$ cat config.mk
export PLATFORM = ihp-sg13g2
export DESIGN_NAME = dsi_clk_lane_ctrl_flat
export DESIGN_NICKNAME = d
export VERILOG_FILES = /design/src/rtl/dsi_pkg.sv /design/src/rtl/dsi_clk_lane_ctrl_if.sv /design/src/rtl/lane_timer.sv /design/src/rtl/dsi_clk_lane_ctrl.sv /design/src/flat_wrapper.sv
export SDC_FILE = /design/constraint.sdc
export NUM_CORES = 1
export LEC_CHECK = 0
export BUFFER_PORTS_ARGS = -buffer_cell sg13g2_buf_2
export CAP_MARGIN = 20
export CORE_UTILIZATION = 45
export CTS_BUF_LIST = sg13g2_buf_16
export DETAILED_ROUTE_END_ITERATION = 10
export PLACE_DENSITY = 0.62
export SYNTH_ARGS = -nofsm -noshare
export SYNTH_HDL_FRONTEND = slang
export SYNTH_SLANG_ARGS = --single-unit
export TNS_END_PERCENT = 20
$ cat constraint.sdc
create_clock -name clk -period 2.6 [get_ports clk]
set_input_delay 0.78 -clock clk [delete_from_list [all_inputs] [get_ports clk]]
set_output_delay 0.78 -clock clk [all_outputs]
set_load 0.005 [all_outputs]
$ cat src/rtl/dsi_pkg.sv
// Shared definitions for the MIPI DSI lane controllers: clock-lane states,
// default D-PHY timing counts and LP line-level encodings.
package dsi_pkg;

    typedef enum logic [3:0] {
        ST_IDLE,
        ST_LPX,
        ST_PREP,
        ST_ZERO,
        ST_PRE,
        ST_HS,
        ST_POST,
        ST_TRAIL,
        ST_EXIT
    } clk_lane_state_e;

    localparam int unsigned T_LPX_DEF         = 2;
    localparam int unsigned T_CLK_PREPARE_DEF = 2;
    localparam int unsigned T_CLK_ZERO_DEF    = 8;
    localparam int unsigned T_CLK_PRE_DEF     = 4;
    localparam int unsigned T_CLK_POST_DEF    = 8;
    localparam int unsigned T_CLK_TRAIL_DEF   = 3;
    localparam int unsigned T_HS_EXIT_DEF     = 4;
    localparam int unsigned CNT_W_DEF         = 8;

    // LP levels packed as {lp_p, lp_n}.
    localparam logic [1:0] LP11 = 2'b11;
    localparam logic [1:0] LP01 = 2'b01;
    localparam logic [1:0] LP00 = 2'b00;

    typedef struct packed {
        logic [1:0] lp;
        logic       hs_oe;
        logic       hs_toggle;
        logic       hs_ready;
        logic       busy;
    } clk_lane_out_t;

    function automatic clk_lane_out_t decode_outputs(clk_lane_state_e st);
        clk_lane_out_t o;
        o.lp        = LP00;
        o.hs_oe     = 1'b0;
        o.hs_toggle = 1'b0;
        o.hs_ready  = 1'b0;
        o.busy      = (st != ST_IDLE);
        case (st)
            ST_IDLE, ST_EXIT: o.lp = LP11;
            ST_LPX:           o.lp = LP01;
            ST_ZERO, ST_TRAIL: o.hs_oe = 1'b1;
            ST_PRE, ST_POST: begin
                o.hs_oe     = 1'b1;
                o.hs_toggle = 1'b1;
            end
            ST_HS: begin
                o.hs_oe     = 1'b1;
                o.hs_toggle = 1'b1;
                o.hs_ready  = 1'b1;
            end
            default: o.lp = LP00;
        endcase
        return o;
    endfunction

endpackage

$ cat src/rtl/dsi_clk_lane_ctrl_if.sv
// Clock-lane control bundle: request/ready handshake plus the PHY-facing
// LP levels and HS driver controls.
interface dsi_clk_lane_ctrl_if;

    logic hs_req;
    logic hs_ready;
    logic busy;
    logic clk_hs_oe;
    logic clk_hs_toggle;
    logic lp_p;
    logic lp_n;

    modport master (
        output hs_req,
        input  hs_ready, busy, clk_hs_oe, clk_hs_toggle, lp_p, lp_n
    );

    modport slave (
        input  hs_req,
        output hs_ready, busy, clk_hs_oe, clk_hs_toggle, lp_p, lp_n
    );

endinterface

$ cat src/rtl/lane_timer.sv
// Load-and-count-down interval timer; done is high whenever the count is zero
// and the count rests there until the next load.
module lane_timer #(
    parameter int unsigned CNT_W = 8
) (
    input  logic             clk,
    input  logic             rst,
    input  logic             load_i,
    input  logic [CNT_W-1:0] load_val_i,
    input  logic             dec_i,
    output logic             done_o
);

    logic [CNT_W-1:0] cnt_q;
    logic [CNT_W-1:0] cnt_d;

    always_comb begin
        cnt_d = cnt_q;
        if (load_i) begin
            cnt_d = load_val_i;
        end else if (dec_i && (cnt_q != '0)) begin
            cnt_d = cnt_q - 1'b1;
        end
    end

    // NOTE: state registers take <= so every flop samples pre-edge values.
    always_ff @(posedge clk) begin
        if (rst) begin
            cnt_q <= '0;
        end else begin
            cnt_q <= cnt_d;
        end
    end

    assign done_o = (cnt_q == '0);

endmodule

$ cat src/rtl/dsi_clk_lane_ctrl.sv
// D-PHY clock-lane sequencer: LP-11 stop state <-> continuous HS clock, with
// every timed phase lasting exactly its programmed cycle count.
module dsi_clk_lane_ctrl
    import dsi_pkg::*;
#(
    parameter int unsigned T_LPX         = T_LPX_DEF,
    parameter int unsigned T_CLK_PREPARE = T_CLK_PREPARE_DEF,
    parameter int unsigned T_CLK_ZERO    = T_CLK_ZERO_DEF,
    parameter int unsigned T_CLK_PRE     = T_CLK_PRE_DEF,
    parameter int unsigned T_CLK_POST    = T_CLK_POST_DEF,
    parameter int unsigned T_CLK_TRAIL   = T_CLK_TRAIL_DEF,
    parameter int unsigned T_HS_EXIT     = T_HS_EXIT_DEF,
    parameter int unsigned CNT_W         = CNT_W_DEF
) (
    input  logic                clk,
    input  logic                rst,
    dsi_clk_lane_ctrl_if.slave  lane
);

    localparam logic [CNT_W-1:0] LD_LPX   = CNT_W'(T_LPX - 1);
    localparam logic [CNT_W-1:0] LD_PREP  = CNT_W'(T_CLK_PREPARE - 1);
    localparam logic [CNT_W-1:0] LD_ZERO  = CNT_W'(T_CLK_ZERO - 1);
    localparam logic [CNT_W-1:0] LD_PRE   = CNT_W'(T_CLK_PRE - 1);
    localparam logic [CNT_W-1:0] LD_POST  = CNT_W'(T_CLK_POST - 1);
    localparam logic [CNT_W-1:0] LD_TRAIL = CNT_W'(T_CLK_TRAIL - 1);
    localparam logic [CNT_W-1:0] LD_EXIT  = CNT_W'(T_HS_EXIT - 1);

    clk_lane_state_e  state_q;
    clk_lane_state_e  state_d;
    clk_lane_out_t    out_q;
    logic             tmr_load;
    logic [CNT_W-1:0] tmr_val;
    logic             tmr_done;

    lane_timer #(.CNT_W(CNT_W)) u_timer (
        .clk        (clk),
        .rst        (rst),
        .load_i     (tmr_load),
        .load_val_i (tmr_val),
        .dec_i      (1'b1),
        .done_o     (tmr_done)
    );

    // NOTE: every output of this block gets a default first, so no path can infer a latch.
    always_comb begin
        state_d  = state_q;
        tmr_load = 1'b0;
        tmr_val  = '0;
        case (state_q)
            ST_IDLE: if (lane.hs_req) begin
                state_d = ST_LPX;   tmr_load = 1'b1; tmr_val = LD_LPX;
            end
            ST_LPX: if (tmr_done) begin
                state_d = ST_PREP;  tmr_load = 1'b1; tmr_val = LD_PREP;
            end
            ST_PREP: if (tmr_done) begin
                state_d = ST_ZERO;  tmr_load = 1'b1; tmr_val = LD_ZERO;
            end
            ST_ZERO: if (tmr_done) begin
                state_d = ST_PRE;   tmr_load = 1'b1; tmr_val = LD_PRE;
            end
            // A request withdrawn during entry skips HS so hs_ready never pulses.
            ST_PRE: if (tmr_done) begin
                if (lane.hs_req) begin
                    state_d = ST_HS;
                end else begin
                    state_d = ST_POST; tmr_load = 1'b1; tmr_val = LD_POST;
                end
            end
            ST_HS: if (!lane.hs_req) begin
                state_d = ST_POST;  tmr_load = 1'b1; tmr_val = LD_POST;
            end
            ST_POST: if (tmr_done) begin
                state_d = ST_TRAIL; tmr_load = 1'b1; tmr_val = LD_TRAIL;
            end
            ST_TRAIL: if (tmr_done) begin
                state_d = ST_EXIT;  tmr_load = 1'b1; tmr_val = LD_EXIT;
            end
            ST_EXIT: if (tmr_done) begin
                state_d = ST_IDLE;
            end
            default: state_d = ST_IDLE;
        endcase
    end

    // Outputs are decoded from the next state and registered alongside it,
    // so they change on the same edge as the state and never see hs_req directly.
    always_ff @(posedge clk) begin
        if (rst) begin
            state_q <= ST_IDLE;
            out_q   <= decode_outputs(ST_IDLE);
        end else begin
            state_q <= state_d;
            out_q   <= decode_outputs(state_d);
        end
    end

    assign lane.lp_p          = out_q.lp[1];
    assign lane.lp_n          = out_q.lp[0];
    assign lane.clk_hs_oe     = out_q.hs_oe;
    assign lane.clk_hs_toggle = out_q.hs_toggle;
    assign lane.hs_ready      = out_q.hs_ready;
    assign lane.busy          = out_q.busy;

endmodule
$ cat src/flat_wrapper.sv
// flat-port wrapper written by rule: the top's interface ports become plain ports
module dsi_clk_lane_ctrl_flat import dsi_pkg::*;
#(
    parameter int unsigned T_LPX         = T_LPX_DEF,
    parameter int unsigned T_CLK_PREPARE = T_CLK_PREPARE_DEF,
    parameter int unsigned T_CLK_ZERO    = T_CLK_ZERO_DEF,
    parameter int unsigned T_CLK_PRE     = T_CLK_PRE_DEF,
    parameter int unsigned T_CLK_POST    = T_CLK_POST_DEF,
    parameter int unsigned T_CLK_TRAIL   = T_CLK_TRAIL_DEF,
    parameter int unsigned T_HS_EXIT     = T_HS_EXIT_DEF,
    parameter int unsigned CNT_W         = CNT_W_DEF
)
  (clk, rst, lane_hs_req, lane_hs_ready, lane_busy, lane_clk_hs_oe, lane_clk_hs_toggle, lane_lp_p, lane_lp_n);
  dsi_clk_lane_ctrl_if lane_i ();
  input  logic clk;
  input  logic rst;
  input wire logic [$bits(lane_i.hs_req)-1:0] lane_hs_req;
  output wire logic [$bits(lane_i.hs_ready)-1:0] lane_hs_ready;
  output wire logic [$bits(lane_i.busy)-1:0] lane_busy;
  output wire logic [$bits(lane_i.clk_hs_oe)-1:0] lane_clk_hs_oe;
  output wire logic [$bits(lane_i.clk_hs_toggle)-1:0] lane_clk_hs_toggle;
  output wire logic [$bits(lane_i.lp_p)-1:0] lane_lp_p;
  output wire logic [$bits(lane_i.lp_n)-1:0] lane_lp_n;
  assign lane_i.hs_req = lane_hs_req;
  assign lane_hs_ready = lane_i.hs_ready;
  assign lane_busy = lane_i.busy;
  assign lane_clk_hs_oe = lane_i.clk_hs_oe;
  assign lane_clk_hs_toggle = lane_i.clk_hs_toggle;
  assign lane_lp_p = lane_i.lp_p;
  assign lane_lp_n = lane_i.lp_n;
  dsi_clk_lane_ctrl #(.T_LPX(T_LPX), .T_CLK_PREPARE(T_CLK_PREPARE), .T_CLK_ZERO(T_CLK_ZERO), .T_CLK_PRE(T_CLK_PRE), .T_CLK_POST(T_CLK_POST), .T_CLK_TRAIL(T_CLK_TRAIL), .T_HS_EXIT(T_HS_EXIT), .CNT_W(CNT_W)) u_core (.clk(clk), .rst(rst), .lane(lane_i));
endmodule
==> results by stage, run 1 <==
Yosys:
- For this run, the register share of the synthesized area comes to a little under half.
- For this run, the number of Yosys warnings is 1.
- The total of flip-flops plus latches after synthesis is 18.
- The post-synth design cell area is 1840 sq um.
- The synthesized area divided by synthesized cell count is 15.3 sq um.
- After technology mapping, the gate count stands at between 100 and 150.
- The distinct cell type count of the synthesized netlist is 28.

Pwr:
- In this run the power density over the cells is 577 nW/um^2.
- The static power due to leakage is 109 nW.
- The peak supply drop is between 2 and 3 mV.

Routing:
- Using the TritonRoute via totals, the vias-per-cell ratio works out to 5.93.
- The wire length per cell after detailed routing is 18.4 um.
- The count of unresolved DRC violations after routing is 0.
- The wire length reported by the detailed router is 2790 um.
- The routed layout has 901 vias.
- The number of detailed-route iterations in the first pass is 4.
- In this run, the number of DRC markers left after iteration 0 of detailed routing was 48.
- The remaining antenna violation count after routing is 0.

Clock network:
- TritonCTS built the clock tree.
- Clock-pin slew was measured on the worst setup and hold paths at around 0.02 ns.
- The number of instances resized during post-cts repair is 0.
- TritonCTS created 5 clock buffers.
- Buffers inserted to repair hold after CTS numbered 0.
- The later-pin clock latency in the skew report is ~0.13 ns.
- Post-CTS timing repair inserted 0 buffers for setup.
- CTS placed an instance of sg13g2_buf_16 at the clock tree root.
- The tree built by TritonCTS fans out to 18 sinks.
- No sink is reached through more buffers than the 2 on the longest clock path.
- The clock tree synthesis step divided the H-tree into 2 levels.

Timing:
- The relative slew slack is 89.7%.
- The setup TNS after final layout is 0 ns.
- For this run, the top clock speed supported by timing is between 0.6 and 0.7 GHz.
- The ratio of final minimum period to clock period is 57.2%.
- Counting I/O delays and the setup requirement, the final critical path takes 1.49 ns.
- The hold violation count in the final report is 0.
- The max-fanout violation count was 0.
- For the pin with the worst max-slew slack, the measured transition is 0.257 ns.
- Setup violations remaining at the end of the flow were counted as 0.
- The maximum clock skew at final layout is between 0.0009 and 0.001 ns.
- Setup repair after global routing left no endpoint under its margin.
- The final-report max-slew violation count is 0.

Place:
- The HPWL reported at the end of detailed placement is 2220 um.
- The cell area after placement is approximately 2000 sq um.
- The instance count after placement with tap cells included is around 150.
- The total of buffers placed on input and output ports is 8.
- The congestion estimate from routability-driven global placement came to 0.449.

Worst setup path:
- The worst setup path category is input port to register.
- The nature of the critical path endpoint is a register.
- The data required time of the worst path is 2.61 ns.
- The data arrival time at the worst-slack endpoint is 1.50 ns.
- The top fanout value on the critical path is 7.
- The type of element launching the critical path is an input port.
- For this run, the slowest stage of the critical path takes ~0.14 ns.
- The cell that appears most often on the critical path is sg13g2_or3_1.
- Traced cell by cell, the critical path runs through buf_2 > or2_1 > a21o_1 > a22oi_1 > or3_1 > inv_2 > or3_1.
- Counting cells, the worst reg-to-reg path comes to 6.
- The slowest library cell on the worst path is sg13g2_or3_1.

Finish:
- Leaving out fill and tap cells, the most frequent cells in the layout are sg13g2_dfrbpq_1 (18), sg13g2_tiehi (18), sg13g2_a21oi_1 (13).
- 0 antenna diodes ended up in the layout.
- Compared with the post-synthesis result, the final layout area differs by 22.7%.
- The finished cells cover 2260 sq um.
- The count of nets after finishing is roughly 160.
- The share of layout cells above drive strength 1 is under 10%.
- The number of standard cells in the layout, taps in and fillers out is between 150 and 200.
- The number of fill cells in the layout is 222.

GRT:
- The number of global-route vias before repair is 880.
- The busiest layer in global routing is Metal2.
- The first global-routing pass estimated 4940 um of wire.
- For this run, global-route usage on Metal3 was measured as about 7.3%.
- Global routing consumed, on the Metal2 layer, 11.8% of the routing resources.
- The initial antenna violation count was 0.
- The global router's overall resource usage is 4.62%.
- Entering global routing, the biggest net connects 9 pins.
- The Metal4 routing resource usage after global routing is 0%.
- The leftover overflow at the end of global routing is 0.

Floorplan:
- The die is 99.0 um tall.
- Across the placement rows, the number of tap cells is 0.
- The die covers 9800 sq um.
- The count of boundary I/O pins is 9.
- The initial cell density of the core is a little under 50%.
- The floorplan row count is 16.
- In this run the standard cell core region covers 3830 sq um.
- Measured along the x axis, the die boundary spans roughly 99 um.

Run:
- The number of maximum-capacitance constraint violations is 0.

Worst hold path:
- The classification of the worst-slack hold path is register to register.
- Along the worst hold path, the cell count comes to 1.

Run status:
- The flow ran to the end, and the final reports show no timing, DRC or antenna violations.
==> flip-flops by register name, indices dropped and copies added (netlist names) <==
register                   count
u_core.lane.busy               1
u_core.lane.clk_hs_oe          1
u_core.lane.clk_hs_toggle      1
u_core.lane.hs_ready           1
u_core.lane.lp_n               1
u_core.lane.lp_p               1
u_core.state_q                 4
u_core.u_timer.cnt_q           8
==> stage by stage <==
stage / total power [mW] / util (%) / hold slack, ns / setup WS, ns
6_report: 1.30 / 58.9 / 0.304 / 1.11
5_1_grt: 1.39 / 58.9 / 0.315 / 0.976
4_1_cts: 1.31 / 58.9 / 0.307 / 1.11
3_5_place_dp: 0.930 / 52.7 / 0.299 / 0.975
3_3_place_gp: 0.930 / 52.7 / 0.300 / 0.998
2_1_floorplan: 0.858 / - / 0.282 / 1.13
==> kinds of logic (layout without fill, tap and decap cells) <==
group / count (synthesis) / after routing / synth area share [%]
multiplexers: 1 / 1 / 0.985
buffers and inverters: 11 / 26 / 4.63
AND/OR/NAND/NOR: 63 / 63 / 32.0
other: 1 / 18 / 0.394
AO/OA/AOI/OAI: 25 / 25 / 13.3
XOR/XNOR: 1 / 1 / 0.788
flip-flops: 18 / 18 / 47.9
==> synthesized netlist by cell type <==
cell              n  area, sq um
sg13g2_nor2b_1    3         27.2
sg13g2_a21oi_1   13          118
sg13g2_and2_1     4         36.3
sg13g2_inv_1      6         32.7
sg13g2_and3_1     3         38.1
sg13g2_o21ai_1    7         63.5
sg13g2_nand2b_1   6         54.4
sg13g2_nor2_1    12         87.1
sg13g2_a221oi_1   1         14.5
sg13g2_inv_2      1         7.26
sg13g2_nand2_1    8         58.1
sg13g2_nor4_1     3         32.7
sg13g2_or3_1      3         38.1
sg13g2_and4_1     1         14.5
sg13g2_buf_8      1         23.6
sg13g2_nand3b_1   1         12.7
sg13g2_nand4_1    3         32.7
sg13g2_mux2_1     1         18.1
sg13g2_nor3_1     7         63.5
sg13g2_a21o_1     3         38.1
sg13g2_tiehi      1         7.26
sg13g2_nand3_1    5         45.4
sg13g2_buf_1      3         21.8
sg13g2_xnor2_1    1         14.5
sg13g2_a22oi_1    1         10.8
sg13g2_or2_1      3         27.2
sg13g2_nor4_2     1         21.8
sg13g2_dfrbpq_1  18          882
==> routing by layer <==
layer	part of all wire, %	routed length (um)
Metal3	44	1230
Metal2	54	1500
Metal5	0	0
Metal4	2.4	67
==> worst paths after layout <==
path | from | to | slack, ns
min reg2reg | u_core.u_timer.cnt_q[7] | u_core.u_timer.cnt_q[7] | 0.30
max reg2reg | u_core.u_timer.cnt_q[0] | u_core.u_timer.cnt_q[0] | 1.17
max | lane_hs_req | u_core.lane.busy | 1.11
min | u_core.u_timer.cnt_q[7] | u_core.u_timer.cnt_q[7] | 0.30
==> worst max-delay path, delay by kind of cell <==
family	cells	cell delay (ns)
AOI/OAI and AO/OA	2	0.22
and+or+nand+nor	3	0.38
buffers and inverters	2	0.12
==> power by group <==
part	switching, mW	internal [mW]	total, mW
combinational	0.223	0.175	0.398
clock	0.0913	0.282	0.373
sequential	0.0417	0.490	0.531
==> cell type report <==
class                      count  area [sq um]  area share (%)
clock buffer                   5           227            10.0
sequential                    18           882            39.0
inverter                       7          39.9            1.77
clock inverter                 2          10.9           0.482
multi-input combinational     90           867            38.4
timing repair buffer          12           102            4.50
tie                           18           131            5.78
Note: power is estimated with default switching activity, not from simulation.
==> inputs of run 2 (changes only) <==
- clock period: 2.6 -> 1.4 ns (I/O delays scaled with it)
==> run 2 against run 1 <==
Final cell count increased by 3.3%. Power increased by 89%. Wire length increased by 7.4%. Worst setup slack got worse by 0.95 ns. Highest routed layer unchanged. First-iteration DRC count increased by 56%. Register-to-register slack got worse by 1.0 ns. Clock power increased by 86%.
==> results by stage, run 2 (synthesis gave the netlist of run 1 again) <==
Finish:
- The number of standard cells in the layout, taps in and fillers out is 157 (was 152).
- Biggest regs: u_core.u_timer.cnt_q x8, u_core.state_q x4 (unchanged).
- The number of flip-flops under the largest register name came to 8 (unchanged).
- The diode insertion count for antenna repair is 0 (unchanged).
- The final instance area is 2310 sq um (was 2260 sq um).
- The register name with the most flops is u_core.u_timer.cnt_q (unchanged).
- The number of fill cells in the layout is 217 (was 222).
- Highest-count cells in the layout ignoring fill and taps: sg13g2_dfrbpq_1 (18), sg13g2_tiehi (18), sg13g2_a21oi_1 (13) (unchanged).
- The relative area change from synthesis to final layout is 25.2% (was 22.7%).
- The combined flip-flop and latch cell area came to 882 sq um (unchanged).
- The share of layout cells above drive strength 1 was 10.2% (was 9.87%).
- The count of nets after finishing was 160 (was 155).
- The footprint of the multi-input gates was 878 sq um (was 867 sq um).

Floorplan:
- The floorplan row count is 16 (unchanged).
- The vertical extent of the die is 99.0 um (unchanged).
- The die width was 99.0 um (unchanged).
- The full die area is 9800 sq um (unchanged).
- The count of boundary I/O pins is 9 (unchanged).
- The number of tapcells is 0 (unchanged).
- The initial cell density of the core is 48.1% (unchanged).
- The core area is 3830 sq um (unchanged).

GRT:
- The leftover overflow at the end of global routing is 0 (unchanged).
- The global router's overall resource usage is 4.85% (was 4.62%).
- The global-route wire length before repair is 4980 um (was 4940 um).
- The largest net degree at the start of global routing is 9 (unchanged).
- The number of global-route vias before repair was 855 (was 880).
- The initial antenna violation count is 0 (unchanged).

Pwr:
- The power per standard cell area is 1070 nW/um^2 (was 577 nW/um^2).
- The static power due to leakage is 107 nW (was 109 nW).
- The peak supply drop is 6.47 mV (was 2.65 mV).

Timing:
- The max-fanout violation count is 0 (unchanged).
- The setup TNS after final layout is 0 ns (unchanged).
- For the finished layout, the period the worst path requires is 1.23 ns.
- The hold violation count in the final report came to 0 (unchanged).
- The final-report max-slew violation count is 0 (unchanged).
- The final critical path takes up 88.0% of the cycle.
- The pin slew with the least headroom to its limit was 0.251 ns (was 0.257 ns).
- The maximum clock skew at final layout was 0.00157 ns (was 0.000963 ns).
- The final number of setup-violating endpoints is 0 (unchanged).
- Unrepaired setup endpoints after global routing: false (unchanged).
- The relative slew slack was 90.0% (was 89.7%).
- The achievable clock frequency is 0.812 GHz.

Clock network:
- The number of instances resized during post-cts repair is 0 (unchanged).
- The maximum buffer depth of the clock tree is 2 (unchanged).
- The clock root buffer is sg13g2_buf_16 (unchanged).
- The hold buffer count at cts is 0 (unchanged).
- The setup fix buffers added after clock tree synthesis is 0 (unchanged).
- The clock tree from TritonCTS is done (unchanged).
- The number of buffers created by CTS is 5 (unchanged).
- The clock-pin slew on the worst setup and hold paths is 0.02 ns (about the same).
- The maximum level of the CTS H-tree was 2 (unchanged).
- The later-pin clock latency in the skew report is 0.13 ns (about the same).
- The number of clock sinks seen by CTS is 18 (unchanged).

Worst setup path:
- The nature of the critical path endpoint is a register (unchanged).
- The cell depth of the worst flop-to-flop path is 5 (was 6).
- The data required time of the worst path is 1.42 ns (was 2.61 ns).
- The data arrival time at the worst-slack endpoint is 1.25 ns (was 1.50 ns).
- The worst setup path category is register to register (was input port to register).
- The beginning of the worst register-to-register path is u_core.u_timer.cnt_q[1] (was u_core.u_timer.cnt_q[0]).
- The setup slack of the most critical reg-to-reg path is 0.17 ns (was 1.17 ns).
- The end of the worst register-to-register path is u_core.u_timer.cnt_q[7] (was u_core.u_timer.cnt_q[0]).
- The type of element launching the critical path is a register (was input port).
- The top fanout value on the critical path came to 5 (was 7).

Place:
- The total of buffers placed on input and output ports is 8 (unchanged).
- The cell area after placement is 2060 sq um (was 2020 sq um).
- The HPWL reported at the end of detailed placement is 2320 um (was 2220 um).
- The placer congestion estimate was 0.453 (was 0.449).
- The instance count after placement with tap cells included is 150 (was 145).

Worst hold path:
- The end point of the worst hold path is u_core.u_timer.cnt_q[7] (unchanged).
- The classification of the worst-slack hold path is register to register (unchanged).
- The startpoint of the worst hold path is u_core.u_timer.cnt_q[7] (unchanged).
- The count of cells along the worst hold path was 1 (unchanged).

Routing:
- The Metal4 wirelength from detailed routing is 72 um (was 67 um).
- The violation count after the first detailed-route iteration is 75 (was 48).
- The wire length reported by the detailed router is 3000 um (was 2790 um).
- The wire length per cell after detailed routing is 19.1 um (was 18.4 um).
- The number of detailed-route iterations in the first pass came to 4 (unchanged).
- The total Metal3 wirelength after detailed routing is 1280 um (was 1230 um).
- The total number of vias is 884 (was 901).
- The count of unresolved DRC violations after routing is 0 (unchanged).
- The number of vias per cell after detailed routing was 5.63 (was 5.93).
- The total routed wire length on the Metal2 layer is 1650 um (was 1500 um).
- The remaining antenna violation count after routing is 0 (unchanged).

Run status:
- Outcome: finished clean (unchanged).

Run:
- The number of maximum-capacitance constraint violations is 0 (unchanged).
[run 2: cell types whose count changed in the layout (fill, tap and decap cells not counted)]
| cell | change |
|---|---|
| sg13g2_nor4_2 | +1 |
| sg13g2_nor4_1 | -1 |
| sg13g2_buf_1 | +5 |
[run 2: report_power, final]
part           internal, mW  switching, mW  total (mW)
logic                 0.355          0.431       0.786
clock network         0.523          0.169       0.692
registers             0.909         0.0814       0.991
[run 2: layout make-up]
type	count	area share, %
clock buffer	5	9.83
tie	18	5.66
inverter	7	1.73
sequential	18	38.2
clock inverter	2	0.472
multi-input combinational	90	38.1
timing repair buffer	17	5.98
[run 2: routing by layer]
| layer | global-route usage, % | part of all wire (%) | up-vias |
|---|---|---|---|
| Metal1 | - | - | 490 |
| Metal2 | 13.1 | 55 | 381 |
| Metal3 | 7.05 | 43 | 13 |
| Metal4 | 0 | 2.4 | 0 |
| Metal5 | 0 | 0 | - |
[run 2: worst max path at each step]
| stage | from | endpoint | slack (ns) | cells after the start |
|---|---|---|---|---|
| floorplan | u_core.u_timer.cnt_q[0] | u_core.lane.clk_hs_toggle | 0.25 | 5 |
| global placement | lane_hs_req | u_core.lane.busy | 0.11 | 7 |
| detailed placement | lane_hs_req | u_core.lane.busy | 0.1 | 7 |
| CTS | u_core.u_timer.cnt_q[4] | u_core.u_timer.cnt_q[7] | 0.12 | 5 |
| global route | u_core.u_timer.cnt_q[1] | u_core.u_timer.cnt_q[7] | 0.05 | 5 |
| finish | u_core.u_timer.cnt_q[1] | u_core.u_timer.cnt_q[7] | 0.17 | 5 |
[run 2: per-stage QoR]
| stage | util, % | setup slack [ns] | hold WS, ns | total power [mW] |
|---|---|---|---|---|
| finish | 60.2 | 0.168 | 0.327 | 2.47 |
| global route | 60.2 | 0.0474 | 0.364 | 2.61 |
| CTS | 59.9 | 0.120 | 0.318 | 2.47 |
| detailed placement | 53.7 | 0.0952 | 0.309 | 1.77 |
| global placement | 53.7 | 0.107 | 0.299 | 1.76 |
| floorplan | - | 0.249 | 0.282 | 1.59 |
[run 2: critical path: stages (launching register included)]
cell,delay (ns)
sg13g2_dfrbpq_1,0.20
sg13g2_nor4_2,0.22
sg13g2_a21oi_1,0.17
sg13g2_o21ai_1,0.17
sg13g2_a21oi_1,0.21
sg13g2_and3_1,0.14
